### src/rtl/fd_pipe_reg_if.sv
// F->D pipeline register bus: fetch-side inputs, hazard/CP0 controls and the
// latched D-stage entry. slave = the register itself, master = its environment.
interface fd_pipe_reg_if;
  logic [31:0] instr_f;
  logic [31:0] pc_f;
  logic        stall;
  logic        exc_flush;
  logic        jump_d;
  logic        eret_d;
  logic [31:0] instr_d;
  logic [31:0] pc_d;
  logic [4:0]  exccode_d;
  logic        bd_d;
  logic        valid_d;

  modport master (
    output instr_f, pc_f, stall, exc_flush, jump_d, eret_d,
    input  instr_d, pc_d, exccode_d, bd_d, valid_d
  );

  modport slave (
    input  instr_f, pc_f, stall, exc_flush, jump_d, eret_d,
    output instr_d, pc_d, exccode_d, bd_d, valid_d
  );
endinterface

### src/rtl/fd_pipe_reg.sv
// Fetch/decode pipeline register with AdEL tagging, delay-slot flag and
// flush/stall/eret-annul resolution. Define FD_ADDR_CHECK_EN to enable AdEL checks.
module fd_pipe_reg #(
  parameter logic [31:0] TEXT_BASE = 32'h0000_3000,
  parameter logic [31:0] TEXT_TOP  = 32'h0000_6FFC,
  parameter logic [31:0] BUBBLE_PC = 32'h0000_0000
) (
  input logic           clk,
  input logic           reset,
  fd_pipe_reg_if.slave  bus
);

  typedef struct packed {
    logic [31:0] instr;
    logic [31:0] pc;
    logic [4:0]  exccode;
    logic        bd;
    logic        valid;
  } fd_entry_t;

  localparam logic [4:0] EXC_NONE = 5'd0;
  localparam logic [4:0] EXC_ADEL = 5'd4;

`ifdef FD_ADDR_CHECK_EN
  localparam logic ADDR_CHK_EN = 1'b1;
`else
  localparam logic ADDR_CHK_EN = 1'b0;
`endif

  localparam fd_entry_t BUBBLE = '{
    instr:   32'd0,
    pc:      BUBBLE_PC,
    exccode: EXC_NONE,
    bd:      1'b0,
    valid:   1'b0
  };

  fd_entry_t entry_q;
  fd_entry_t load_val;
  logic      annul_pend;
  logic      misalign, below, above, fault_f;

  // Unsigned 32-bit bounds; no PC arithmetic, so 0xFFFF_FFFC is simply out of range.
  assign misalign = |bus.pc_f[1:0];
  assign below    = bus.pc_f < TEXT_BASE;
  assign above    = bus.pc_f > TEXT_TOP;
  assign fault_f  = ADDR_CHK_EN & (misalign | below | above);

  always_comb begin
    load_val         = BUBBLE;
    load_val.instr   = fault_f ? 32'd0 : bus.instr_f;
    load_val.pc      = bus.pc_f;
    load_val.exccode = fault_f ? EXC_ADEL : EXC_NONE;
    load_val.bd      = bus.jump_d;
    load_val.valid   = 1'b1;
  end

  // annul_pend remembers an eret that sat in D under stall, so its PC+4
  // fetch is still annulled on the first edge that actually moves.
  always_ff @(posedge clk or negedge reset) begin
    if (!reset) begin
      entry_q    <= BUBBLE;
      annul_pend <= 1'b0;
    end else if (bus.exc_flush) begin
      entry_q    <= BUBBLE;
      annul_pend <= 1'b0;
    end else if (bus.stall) begin
      if (bus.eret_d) annul_pend <= 1'b1;
    end else if (bus.eret_d || annul_pend) begin
      entry_q    <= BUBBLE;
      annul_pend <= 1'b0;
    end else begin
      entry_q    <= load_val;
    end
  end

  assign bus.instr_d   = entry_q.instr;
  assign bus.pc_d      = entry_q.pc;
  assign bus.exccode_d = entry_q.exccode;
  assign bus.bd_d      = entry_q.bd;
  assign bus.valid_d   = entry_q.valid;

endmodule

### src/flat_wrapper.sv
// flat-port wrapper written by rule: the top's interface ports become plain ports
module fd_pipe_reg_flat 
#(
  parameter logic [31:0] TEXT_BASE = 32'h0000_3000,
  parameter logic [31:0] TEXT_TOP  = 32'h0000_6FFC,
  parameter logic [31:0] BUBBLE_PC = 32'h0000_0000
)
  (clk, reset, bus_instr_f, bus_pc_f, bus_stall, bus_exc_flush, bus_jump_d, bus_eret_d, bus_instr_d, bus_pc_d, bus_exccode_d, bus_bd_d, bus_valid_d);
  fd_pipe_reg_if bus_i ();
  input logic clk;
  input logic reset;
  input wire logic [$bits(bus_i.instr_f)-1:0] bus_instr_f;
  input wire logic [$bits(bus_i.pc_f)-1:0] bus_pc_f;
  input wire logic [$bits(bus_i.stall)-1:0] bus_stall;
  input wire logic [$bits(bus_i.exc_flush)-1:0] bus_exc_flush;
  input wire logic [$bits(bus_i.jump_d)-1:0] bus_jump_d;
  input wire logic [$bits(bus_i.eret_d)-1:0] bus_eret_d;
  output wire logic [$bits(bus_i.instr_d)-1:0] bus_instr_d;
  output wire logic [$bits(bus_i.pc_d)-1:0] bus_pc_d;
  output wire logic [$bits(bus_i.exccode_d)-1:0] bus_exccode_d;
  output wire logic [$bits(bus_i.bd_d)-1:0] bus_bd_d;
  output wire logic [$bits(bus_i.valid_d)-1:0] bus_valid_d;
  assign bus_i.instr_f = bus_instr_f;
  assign bus_i.pc_f = bus_pc_f;
  assign bus_i.stall = bus_stall;
  assign bus_i.exc_flush = bus_exc_flush;
  assign bus_i.jump_d = bus_jump_d;
  assign bus_i.eret_d = bus_eret_d;
  assign bus_instr_d = bus_i.instr_d;
  assign bus_pc_d = bus_i.pc_d;
  assign bus_exccode_d = bus_i.exccode_d;
  assign bus_bd_d = bus_i.bd_d;
  assign bus_valid_d = bus_i.valid_d;
  fd_pipe_reg #(.TEXT_BASE(TEXT_BASE), .TEXT_TOP(TEXT_TOP), .BUBBLE_PC(BUBBLE_PC)) u_core (.clk(clk), .reset(reset), .bus(bus_i));
endmodule
### config.mk
export PLATFORM = ihp-sg13g2
export DESIGN_NAME = fd_pipe_reg_flat
export DESIGN_NICKNAME = d
export VERILOG_FILES = /design/src/rtl/fd_pipe_reg_if.sv /design/src/rtl/fd_pipe_reg.sv /design/src/flat_wrapper.sv
export SDC_FILE = /design/constraint.sdc
export NUM_CORES = 1
export LEC_CHECK = 0
export BUFFER_PORTS_ARGS = -buffer_cell sg13g2_buf_2
export CELL_PAD_IN_SITES_DETAIL_PLACEMENT = 0
export CELL_PAD_IN_SITES_GLOBAL_PLACEMENT = 2
export CORE_MARGIN = 20
export CORE_UTILIZATION = 28
export DETAILED_ROUTE_END_ITERATION = 7
export PLACE_DENSITY_LB_ADDON = 0.1
export SYNTH_ARGS = -nofsm -noshare
export SYNTH_HDL_FRONTEND = slang
export SYNTH_SLANG_ARGS = --single-unit
### constraint.sdc
create_clock -name clk -period 0.8 [get_ports clk]
set_clock_uncertainty 0.05 [all_clocks]
set_input_delay 0.04 -clock clk [delete_from_list [all_inputs] [get_ports clk]]
set_output_delay 0.04 -clock clk [all_outputs]
set_load 0.03 [all_outputs]
Word-level counts from Yosys, hierarchy flattened
Cells that the tools add are included.
{ "classes": {"n_eq_ne": 2, "n_mux": 7, "reduce_logical": 3} }
{ "ops": {"columns": ["op", "n"], "rows": [
  ["$mux 71", 3],
  ["$mux 1", 4],
  ["$ne 3x1->1 const B", 1],
  ["$reduce_bool 3->1", 1],
  ["$ne 2x1->1 const B", 1],
  ["$reduce_and 2->1", 1],
  ["$logic_or 1x1->1", 1]
]} }
{ "totals": {"input_bits": 70, "register_bits": 72, "output_inout_bits": 71, "elab_cells": 18} }

Logic depth before layout (Yosys ltp)
Gate-level depths: netlist of the first run.
{ "logic_depth": {"word_depth": 4, "mapped_depth": 6, "depth_no_buf": 3} }

Least setup slack after synthesis of the first run
OpenSTA, ideal clock, no wires.
{ "synth_timing": {"path_type": "register -> register", "start": "register u_core.annul_pend", "end": "register u_core.entry_q, in the netlist u_core.bus.instr_d[10]", "path_slack_ps": 93, "period_less_slack_ps": 707, "arrival_time_ps": 535, "path_stages_with_launch": 5, "path_buffers": 1, "setup_time_ps": 122, "t_required_ps": 628, "path_cell_list": "dfrbpq_1 > nor2_2 > buf_1 > a22oi_1 > nor2_1"} }
{ "synth_via": {"elab_chain_cells": 4} }
{ "synth_rtl": {"columns": ["element", "line_no", "text"], "rows": [
  ["from (decl)", "fd_pipe_reg.sv:40", "logic annul_pend;"],
  ["from (signal assigned)", "fd_pipe_reg.sv:63", "annul_pend <= 1'b0;"],
  ["from (signal assigned)", "fd_pipe_reg.sv:66", "annul_pend <= 1'b0;"],
  ["from (signal assigned)", "fd_pipe_reg.sv:68", "if (bus.eret_d) annul_pend <= 1'b1;"],
  ["$logic_or 1x1->1", "fd_pipe_reg.sv:69", "end else if (bus.eret_d || annul_pend) begin"],
  ["$mux 71", "fd_pipe_reg.sv:69", null],
  ["$mux 71", "fd_pipe_reg.sv:67", "end else if (bus.stall) begin"],
  ["$mux 71", "fd_pipe_reg.sv:64", "end else if (bus.exc_flush) begin"],
  ["to (signal assigned)", "fd_pipe_reg.sv:73", "entry_q <= load_val;"],
  ["to (decl)", "fd_pipe_reg.sv:38", "fd_entry_t entry_q;"]
]} }
Every way passes these cells. The select of a mux whose other input is x is not followed.
A chain may end at the register's enable or synchronous reset.

Worst setup path after layout of the first run
{ "layout_timing": {"start": "register u_core.annul_pend", "end": "register u_core.entry_q, in the netlist u_core.bus.pc_d[31]"} }
The elaborated chain is that of the path after synthesis.

==> results_dict.tcl, run 1 <==
set metrics [dict create \
    netlist_area_um2 5510 \
    first_global_vias 3325 \
    ys_ff_latch 67 \
    cts_tree "built" \
    critPathSlowestCell "dfrbpq_2" \
    yosys_warnings 1 \
    port_buffers 135 \
    fin_hold_ws_ns 0.0473 \
    drc 0 \
    violations "max-fanout violations, negative setup slack" \
    insertedDiodeCount 0 \
    leakagePower_uw 0.689 \
    boundaryPins 141 \
    wl_per_cell_um 25.1 \
    netlist_instances 304 \
    layout-drive-gt1-share_pct 33.7 \
    critPathBufInv 2 \
    syn2layout_area_growth_pct 69.0 \
    use_metal3_pct 10.5 \
    ys_seq_area_share_pct 59.6 \
    critPathKind "flip-flop to flip-flop" \
    max_stage_delay_ns 0.18 \
    synth_ff_type "dfrbpq_1" \
    clock.fmax_mhz 1210 \
    maxSlewHeadroom_pct 90.2 \
    viasPerCell 5.09 \
    maxSlewViolCount 0 \
    peakVddDrop_uv 16900 \
    cts.clk_slew.worst_paths_ns 0.03 \
    crit_path_max_fanout 8 \
    grt_pass1_wl_um 22100 \
    via_count 2955 \
    antenna_found_initial 0 \
    crit_path_cell_trace "nor2_2 > buf_8 > buf_2 > a22oi_1 > nor2_1" \
    tapCellCount 0 \
    routabilityCongestion 0.560 \
    die-area_um2 32500 \
    start_kind "flip-flop" \
    drv_fanout 1 \
    ant_nets 0 \
    period_minus_slack_ns 0.829 \
    drt_iter0_drc 55 \
    first_pass_iters 4 \
    status "finished with violations" \
    hold_path_class "input port to flip-flop" \
    worst_slew_pin_slew_ns 0.246 \
    finalCritPeriodShare_pct 104 \
    dp_hpwl_um 11300 \
    max_cap_violations 0 \
    p_per_area_nw_per_um2 1080 \
    metal2_usage_pct 14.3 \
    use_metal4_pct 0 \
    synth_common_cells "dfrbpq_1, nor2_1, a22oi_1, nor2b_1, buf_1" \
    insertion_delay_ns 0.29 \
    gr-total-overflow 0 \
    worstSetupEndpointType "flip-flop" \
    synth.most_common_cell "dfrbpq_1" \
    synth.area.top_cells "dfrbpq_1, a22oi_1, nor2b_1" \
    core_area_um2 19000 \
    die_h_um 180 \
    synth_top_area_share_pct 59.6 \
    final_nets 640 \
    clock_sinks 67 \
    h-tree-depth 4 \
    fp-row-count 36 \
    cts.root.buffer_cell "buf_8" \
    cts_made_buffers 17 \
    start_util_pct 29.0 \
    ys_types 13 \
    wirelength_um 14600 \
    hold_viol_final 0 \
    setup_viol 33 \
    cts_buffer_depth 2 \
    dp_slack_ns -0.0287 \
    rsz0062_at_grt "true" \
    die-width_um 180 \
    cp_top_family "buffers and inverters" \
    required_ns 0.92 \
    top_usage_layer "Metal2" \
    cp.arrival_ns 0.95 \
    fin_ws_ns -0.0294 \
    syn_area_per_cell_um2 18.1 \
    grt.total_usage_pct 6.08 \
    grt_max_degree 17 \
    synth_largest_area_cell "dfrbpq_1" \
]
-- cell families after synthesis --
family                 count (synthesis)  share of synthesized area (%)
AO/OA/AOI/OAI                         66                           13.0
buffers and inverters                 36                           7.35
flip-flops                            67                           59.6
other                                  1                          0.132
AND/OR/NAND/NOR                      134                           19.9
-- stage by stage --
stage / util [%] / instance area [um2] / TNS (ns) / power [uW] / instances
2_1_floorplan: - / 5540 / 0 / 5200 / 308
3_3_place_gp: 37.8 / 7190 / -0.00770 / 5610 / 479
3_5_place_dp: 37.8 / 7190 / -0.170 / 5610 / 479
4_1_cts: 48.0 / 9130 / -0.219 / 10100 / 578
5_1_grt: 49.0 / 9310 / -3.38 / 10400 / 581
6_report: 49.0 / 9310 / -0.449 / 10100 / 581
-- what timing repair did --
item | 4_1_cts | 5_1_grt
hold endpoints to repair | 68 | 0
resized for setup | 1 | 17
endpoints found under the setup margin | 16 | 45
pin swaps | 0 | 23
hold buffers | 68 | 0
setup buffers | 1 | 3
-- power by group --
group / switching [uW] / internal [uW]
combinational: 475 / 625
clock: 1210 / 3030
sequential: 40.2 / 4680
total: 1730 / 8340
-- final timing paths --
| path | startpoint | end | slack [ns] | cells past startpoint |
|---|---|---|---|---|
| hold reg to reg | u_core.bus.valid_d | u_core.bus.valid_d | 0.27 | 2 |
| hold / removal | bus_stall | u_core.bus.pc_d[14] | 0.05 | 4 |
| max in group asynchronous | reset | u_core.bus.bd_d | 0.08 | 3 |
| setup reg to reg | u_core.annul_pend | u_core.bus.pc_d[31] | -0.03 | 5 |
| setup / recovery | u_core.annul_pend | u_core.bus.pc_d[31] | -0.03 | 5 |
| min in group asynchronous | reset | u_core.bus.pc_d[18] | 0.30 | 2 |
-- layer usage --
| layer | part of all wire, % | routed length, um |
|---|---|---|
| Metal4 | 0.45 | 66 |
| Metal3 | 47 | 6820 |
| Metal5 | 0 | 0 |
| Metal2 | 53 | 7720 |
-- placed cells by master (no fill, tap or decap), types with 7 or more instances in the layout --
cell type	count
buf_4	7
buf_2	150
buf_1	33
buf_16	19
inv_1	14
nor2b_1	65
dlygate4sd3_1	68
nor2_1	66
buf_8	18
dfrbpq_1	66
a22oi_1	65
-- state kept, by name (all words and copies together) (netlist names) --
name,cells
u_core.bus.instr_d,32
u_core.bus.pc_d,32
u_core.annul_pend,1
u_core.bus.bd_d,1
u_core.bus.valid_d,1
-- layout make-up --
class                      instances  area [um2]
tie                                5        36.3
clock inverter                    13        70.8
sequential                        67        3280
clock buffer                      17         749
multi-input combinational        200        1810
timing repair buffer             278        3350
fill                            1117        9700
inverter                           1        5.44
-- worst reg2reg max path, delay by kind of cell, from the launching register on --
kind | cells | stage delay, ns
flip-flops | 1 | 0.18
AO/OA/AOI/OAI | 1 | 0.06
buffers and inverters | 2 | 0.23
AND/OR/NAND/NOR | 2 | 0.19
(Power assumes the default switching activity.)
==> run 2, diff against run 1 <==
Settings changed: CTS_BUF_LIST set to sg13g2_buf_4 sg13g2_buf_8.
==> results_dict.tcl, run 2 (synthesis gave the netlist of run 1 again) <==
set metrics [dict create \
    cp.arrival_ns 0.87 \
    start_kind "flip-flop" \
    final_common_cell "buf_2" \
    max_cap_violations 0 \
    violations "max-fanout violations, negative setup slack" \
    cts.clk_slew.worst_paths_ns 0.03 \
    place_area_um2 7190 \
    cts_tree "built" \
    clock.fmax_mhz 1220 \
    core_area_um2 19000 \
    setup_viol 20 \
    maxSlewHeadroom_pct 90.4 \
    fp-row-count 36 \
    period_minus_slack_ns 0.820 \
    critPathSlowestCell "dfrbpq_1" \
    routabilityCongestion 0.560 \
    rsz0062_at_grt "true" \
    dp.cells 479 \
    insertedDiodeCount 0 \
    critPathBufInv 2 \
    die_h_um 180 \
    port_buffers 135 \
    fin_ws_ns -0.0200 \
    crit_path_max_fanout 8 \
    required_ns 0.85 \
    wl_per_cell_um 27.1 \
    gr-total-overflow 0 \
    status "finished with violations" \
    ant_nets 0 \
    peakVddDrop_uv 8810 \
    final_nets 577 \
    leakagePower_uw 0.741 \
    grt_pass1_wl_um 20900 \
    clock_sinks 67 \
    drt_iter0_drc 76 \
    boundaryPins 141 \
    final_cell_mix "buf_2, dfrbpq_1, nor2_1" \
    first_pass_iters 4 \
    wirelength_um 14100 \
    cts_made_buffers 17 \
    insertion_delay_ns 0.22 \
    final_cell_count_no_fill 518 \
    die-area_um2 32500 \
    r2r_slack_ns -0.02 \
    rr_endpoint "u_core.bus.pc_d[14]" \
    start_util_pct 29.0 \
    finalCritPeriodShare_pct 103 \
    cts_buffer_depth 2 \
    grt.total_usage_pct 5.81 \
    syn2layout_area_growth_pct 44.1 \
    h-tree-depth 4 \
    hold_viol_final 0 \
    antenna_found_initial 0 \
    hold_path_class "input port to asynchronous set/reset pin" \
    dp_slack_ns -0.0287 \
    die-width_um 180 \
    via_count 2695 \
    max_stage_delay_ns 0.18 \
    finalInstanceArea_um2 7940 \
    viasPerCell 5.20 \
    r2r_start "u_core.annul_pend" \
    critPathKind "flip-flop to flip-flop" \
    grt_max_degree 17 \
    drv_fanout 1 \
    worstRegToRegCells 5 \
    cp_top_family "buffers and inverters" \
    maxSlewViolCount 0 \
    drc 0 \
    p_per_area_nw_per_um2 1030 \
    crit_path_cell_trace "nor2_2 > buf_4 > buf_1 > a22oi_1 > nor2_1" \
    first_global_vias 3028 \
    cts.root.buffer_cell "buf_8" \
    dp_hpwl_um 11300 \
    worst_slew_pin_slew_ns 0.241 \
    tapCellCount 0 \
    worstSetupEndpointType "flip-flop" \
    layout-drive-gt1-share_pct 37.1 \
]
-- run 2: changes by cell type in the layout (fill, tap and decap cells not counted) --
cell,before,now
dfrbpq_2,1,0
buf_1,33,35
buf_16,19,3
buf_2,150,146
buf_4,7,8
dfrbpq_1,66,67
buf_8,18,34
dlygate4sd3_1,68,6
-- run 2: worst max-delay path by stage --
stage | from | depth (start not counted) | to | slack, ns
final | u_core.annul_pend | 5 | u_core.bus.pc_d[14] | -0.02
after global routing | u_core.annul_pend | 5 | u_core.bus.pc_d[17] | -0.08
after CTS | u_core.annul_pend | 5 | u_core.bus.pc_d[4] | -0.02
after detailed placement | u_core.annul_pend | 5 | u_core.bus.pc_d[5] | -0.03
after global placement | u_core.annul_pend | 5 | u_core.bus.pc_d[5] | -0.004
after floorplan | u_core.annul_pend | 4 | u_core.bus.instr_d[10] | 0.09
-- run 2: metal layers --
metal   vias to the layer above  GRT usage, %  wire, um
Metal1                     1504             -         -
Metal2                     1182          13.5      7320
Metal3                        9          10.1      6660
Metal4                        0             0        67
Metal5                        -             0         0
-- run 2: metrics by stage --
stage          power [uW]  hold slack [ns]  TNS (ns)  utilization, %
2_1_floorplan        5200           0.0870         0               -
3_3_place_gp         5610            0.204  -0.00770            37.8
3_5_place_dp         5610            0.202    -0.170            37.8
4_1_cts              8230         0.000196    -0.229            40.9
5_1_grt              8480          0.00128     -2.51            41.8
6_report             8190           0.0125    -0.178            41.8
-- run 2: power breakdown --
group	total [uW]	switching [uW]	internal (uW)
Combinational	910	449	462
Sequential	4720	39.5	4680
Clock	2560	964	1590
Total	8190	1450	6730
-- run 2: area by class of cell --
class,count,area [um2]
clock buffer,17,401
clock inverter,13,70.8
fill,1217,11100
inverter,1,5.44
multi-input combinational,200,1810
sequential,67,3280
tie,5,36.3
timing repair buffer,215,2330
-- run 2: what timing repair did --
action / CTS / global route
setup endpoints to repair: 21 / 46
gates resized for setup: 2 / 13
cloned: 0 / 0
setup buffers: 1 / 2
pin swaps: 0 / 15
endpoints found under the hold margin: 8 / 0
hold buffers: 6 / 0
==> run 3, diff against run 2 <==
==> constraint.sdc (replaced) <==
create_clock -name clk -period 0.8 [get_ports clk]
set_clock_uncertainty 0.05 [all_clocks]
set_input_delay 0 -clock clk [delete_from_list [all_inputs] [get_ports clk]]
set_output_delay 0 -clock clk [all_outputs]
set_load 0.03 [all_outputs]
==> results_dict.tcl, run 3 (synthesis gave the netlist of run 1 again) <==
set metrics [dict create \
    start_util_pct 29.0 \
    core_area_um2 19000 \
    cts_tree "built" \
    grt_pass1_wl_um 22200 \
    via_count 2936 \
    ant_nets 0 \
    worst_slew_pin_slew_ns 0.166 \
    insertedDiodeCount 0 \
    crit_path_cell_trace "nor2_2 > buf_2 > buf_8 > buf_8 > a22oi_1 > nor2_1" \
    setup_viol 16 \
    final_common_cell "buf_2" \
    postLayoutCoreUtil_pct 47.1 \
    p_per_area_nw_per_um2 936 \
    critPathKind "flip-flop to flip-flop" \
    fp-row-count 36 \
    cts.root.buffer_cell "buf_8" \
    finalCritPeriodShare_pct 102 \
    top_layer "Metal4" \
    first_global_vias 3240 \
    crit_path_frequent_cell "buf_8" \
    status "finished with violations" \
    path_depth 6 \
    drv_fanout 1 \
    hold_viol_final 0 \
    wirelength_um 14700 \
    grt_max_degree 17 \
    final_cell_count_no_fill 577 \
    peakVddDrop_uv 13700 \
    crit_path_max_fanout 8 \
    h-tree-depth 4 \
    required_ns 0.85 \
    antenna_found_initial 0 \
    clock_sinks 67 \
    die_h_um 180 \
    cts.clk_slew.worst_paths_ns 0.03 \
    maxSlewHeadroom_pct 93.4 \
    grt.total_usage_pct 6.10 \
    insertion_delay_ns 0.22 \
    tapCellCount 0 \
    cts_buffer_depth 2 \
    viasPerCell 5.09 \
    port_buffers 135 \
    wl_metal4_um 77 \
    die-width_um 180 \
    worstRegToRegCells 6 \
    gr-total-overflow 0 \
    syn2layout_area_growth_pct 62.6 \
    drt_iter0_drc 95 \
    hold_depth 4 \
    critPathSlowestCell "dfrbpq_1" \
    rsz0062_at_grt "true" \
    max_cap_violations 0 \
    layout-drive-gt1-share_pct 34.0 \
    leakagePower_uw 0.705 \
    routabilityCongestion 0.563 \
    first_pass_iters 4 \
    fin_ws_ns -0.0170 \
    maxSlewViolCount 0 \
    hold_path_class "input port to flip-flop" \
    dp.cells 475 \
    cp_top_family "buffers and inverters" \
    start_kind "flip-flop" \
    wl_metal3_um 6710 \
    max_stage_delay_ns 0.18 \
    wl_per_cell_um 25.5 \
    dp_hpwl_um 11300 \
    cts_made_buffers 17 \
    boundaryPins 141 \
    period_minus_slack_ns 0.817 \
    worstSetupEndpointType "flip-flop" \
    violations "max-fanout violations, negative setup slack" \
    final_nets 636 \
    critPathBufInv 3 \
    die-area_um2 32500 \
    wl_metal2_um 7930 \
    drc 0 \
    final_cell_mix "buf_2, dlygate4sd3_1, dfrbpq_1" \
    clock.fmax_mhz 1220 \
    cp.arrival_ns 0.87 \
]
run 3: what timing repair did:
action                                  CTS  global route
gates resized for setup                   6            12
endpoints found under the setup margin   30            51
endpoints found under the hold margin    68             4
pin swaps                                 0            29
setup buffers                             0             2
hold buffers                             68             2
run 3: worst reg2reg max path: cells and delay by family (launching register included):
kind                   cells  stage delay, ns
AOI/OAI and AO/OA          1            0.06
buffers and inverters      3            0.27
DFF                        1            0.18
and+or+nand+nor            2            0.15
run 3: power breakdown:
part,internal [uW],switching [uW]
Clock,1590,964
Combinational,629,477
Sequential,4680,39.3
run 3: final cells by class:
| type | instances | area (um2) |
|---|---|---|
| flip-flops and latches | 67 | 3280 |
| repair buffers | 274 | 3350 |
| clock inverters | 13 | 70.8 |
| inverters | 1 | 5.44 |
| tie cells | 5 | 36.3 |
| clock buffers | 17 | 401 |
| fillers | 1134 | 10100 |
| multi-input cells | 200 | 1810 |
run 3: through the flow:
step | cell area (um2) | power (uW) | hold WS (ns) | TNS [ns] | worst slack, ns
after global placement | 7150 | 5600 | 0.168 | -0.000392 | -0.000392
after floorplan | 5540 | 5200 | 0.0470 | 0 | 0.0933
after global routing | 8960 | 8700 | 0.0524 | -2.40 | -0.0743
after CTS | 8770 | 8410 | 0.00120 | -0.0897 | -0.0182
after detailed placement | 7150 | 5600 | 0.168 | -0.229 | -0.0247
final | 8960 | 8380 | 0.0515 | -0.118 | -0.0170
run 3: worst paths after layout:
kind	start	endpoint	slack (ns)
max reg2reg	u_core.annul_pend	u_core.bus.pc_d[9]	-0.02
min	bus_exc_flush	u_core.bus.pc_d[31]	0.05
max in group asynchronous	reset	u_core.bus.pc_d[27]	0.07
min in group asynchronous	reset	u_core.bus.valid_d	0.34
min reg2reg	u_core.bus.instr_d[26]	u_core.bus.instr_d[26]	0.27
max	u_core.annul_pend	u_core.bus.pc_d[9]	-0.02
run 3: metal layers:
metal,vias to the layer above,track usage [%]
Metal4,0,0
Metal3,18,10.0
Metal5,-,0
Metal1,1620,-
Metal2,1298,15.0
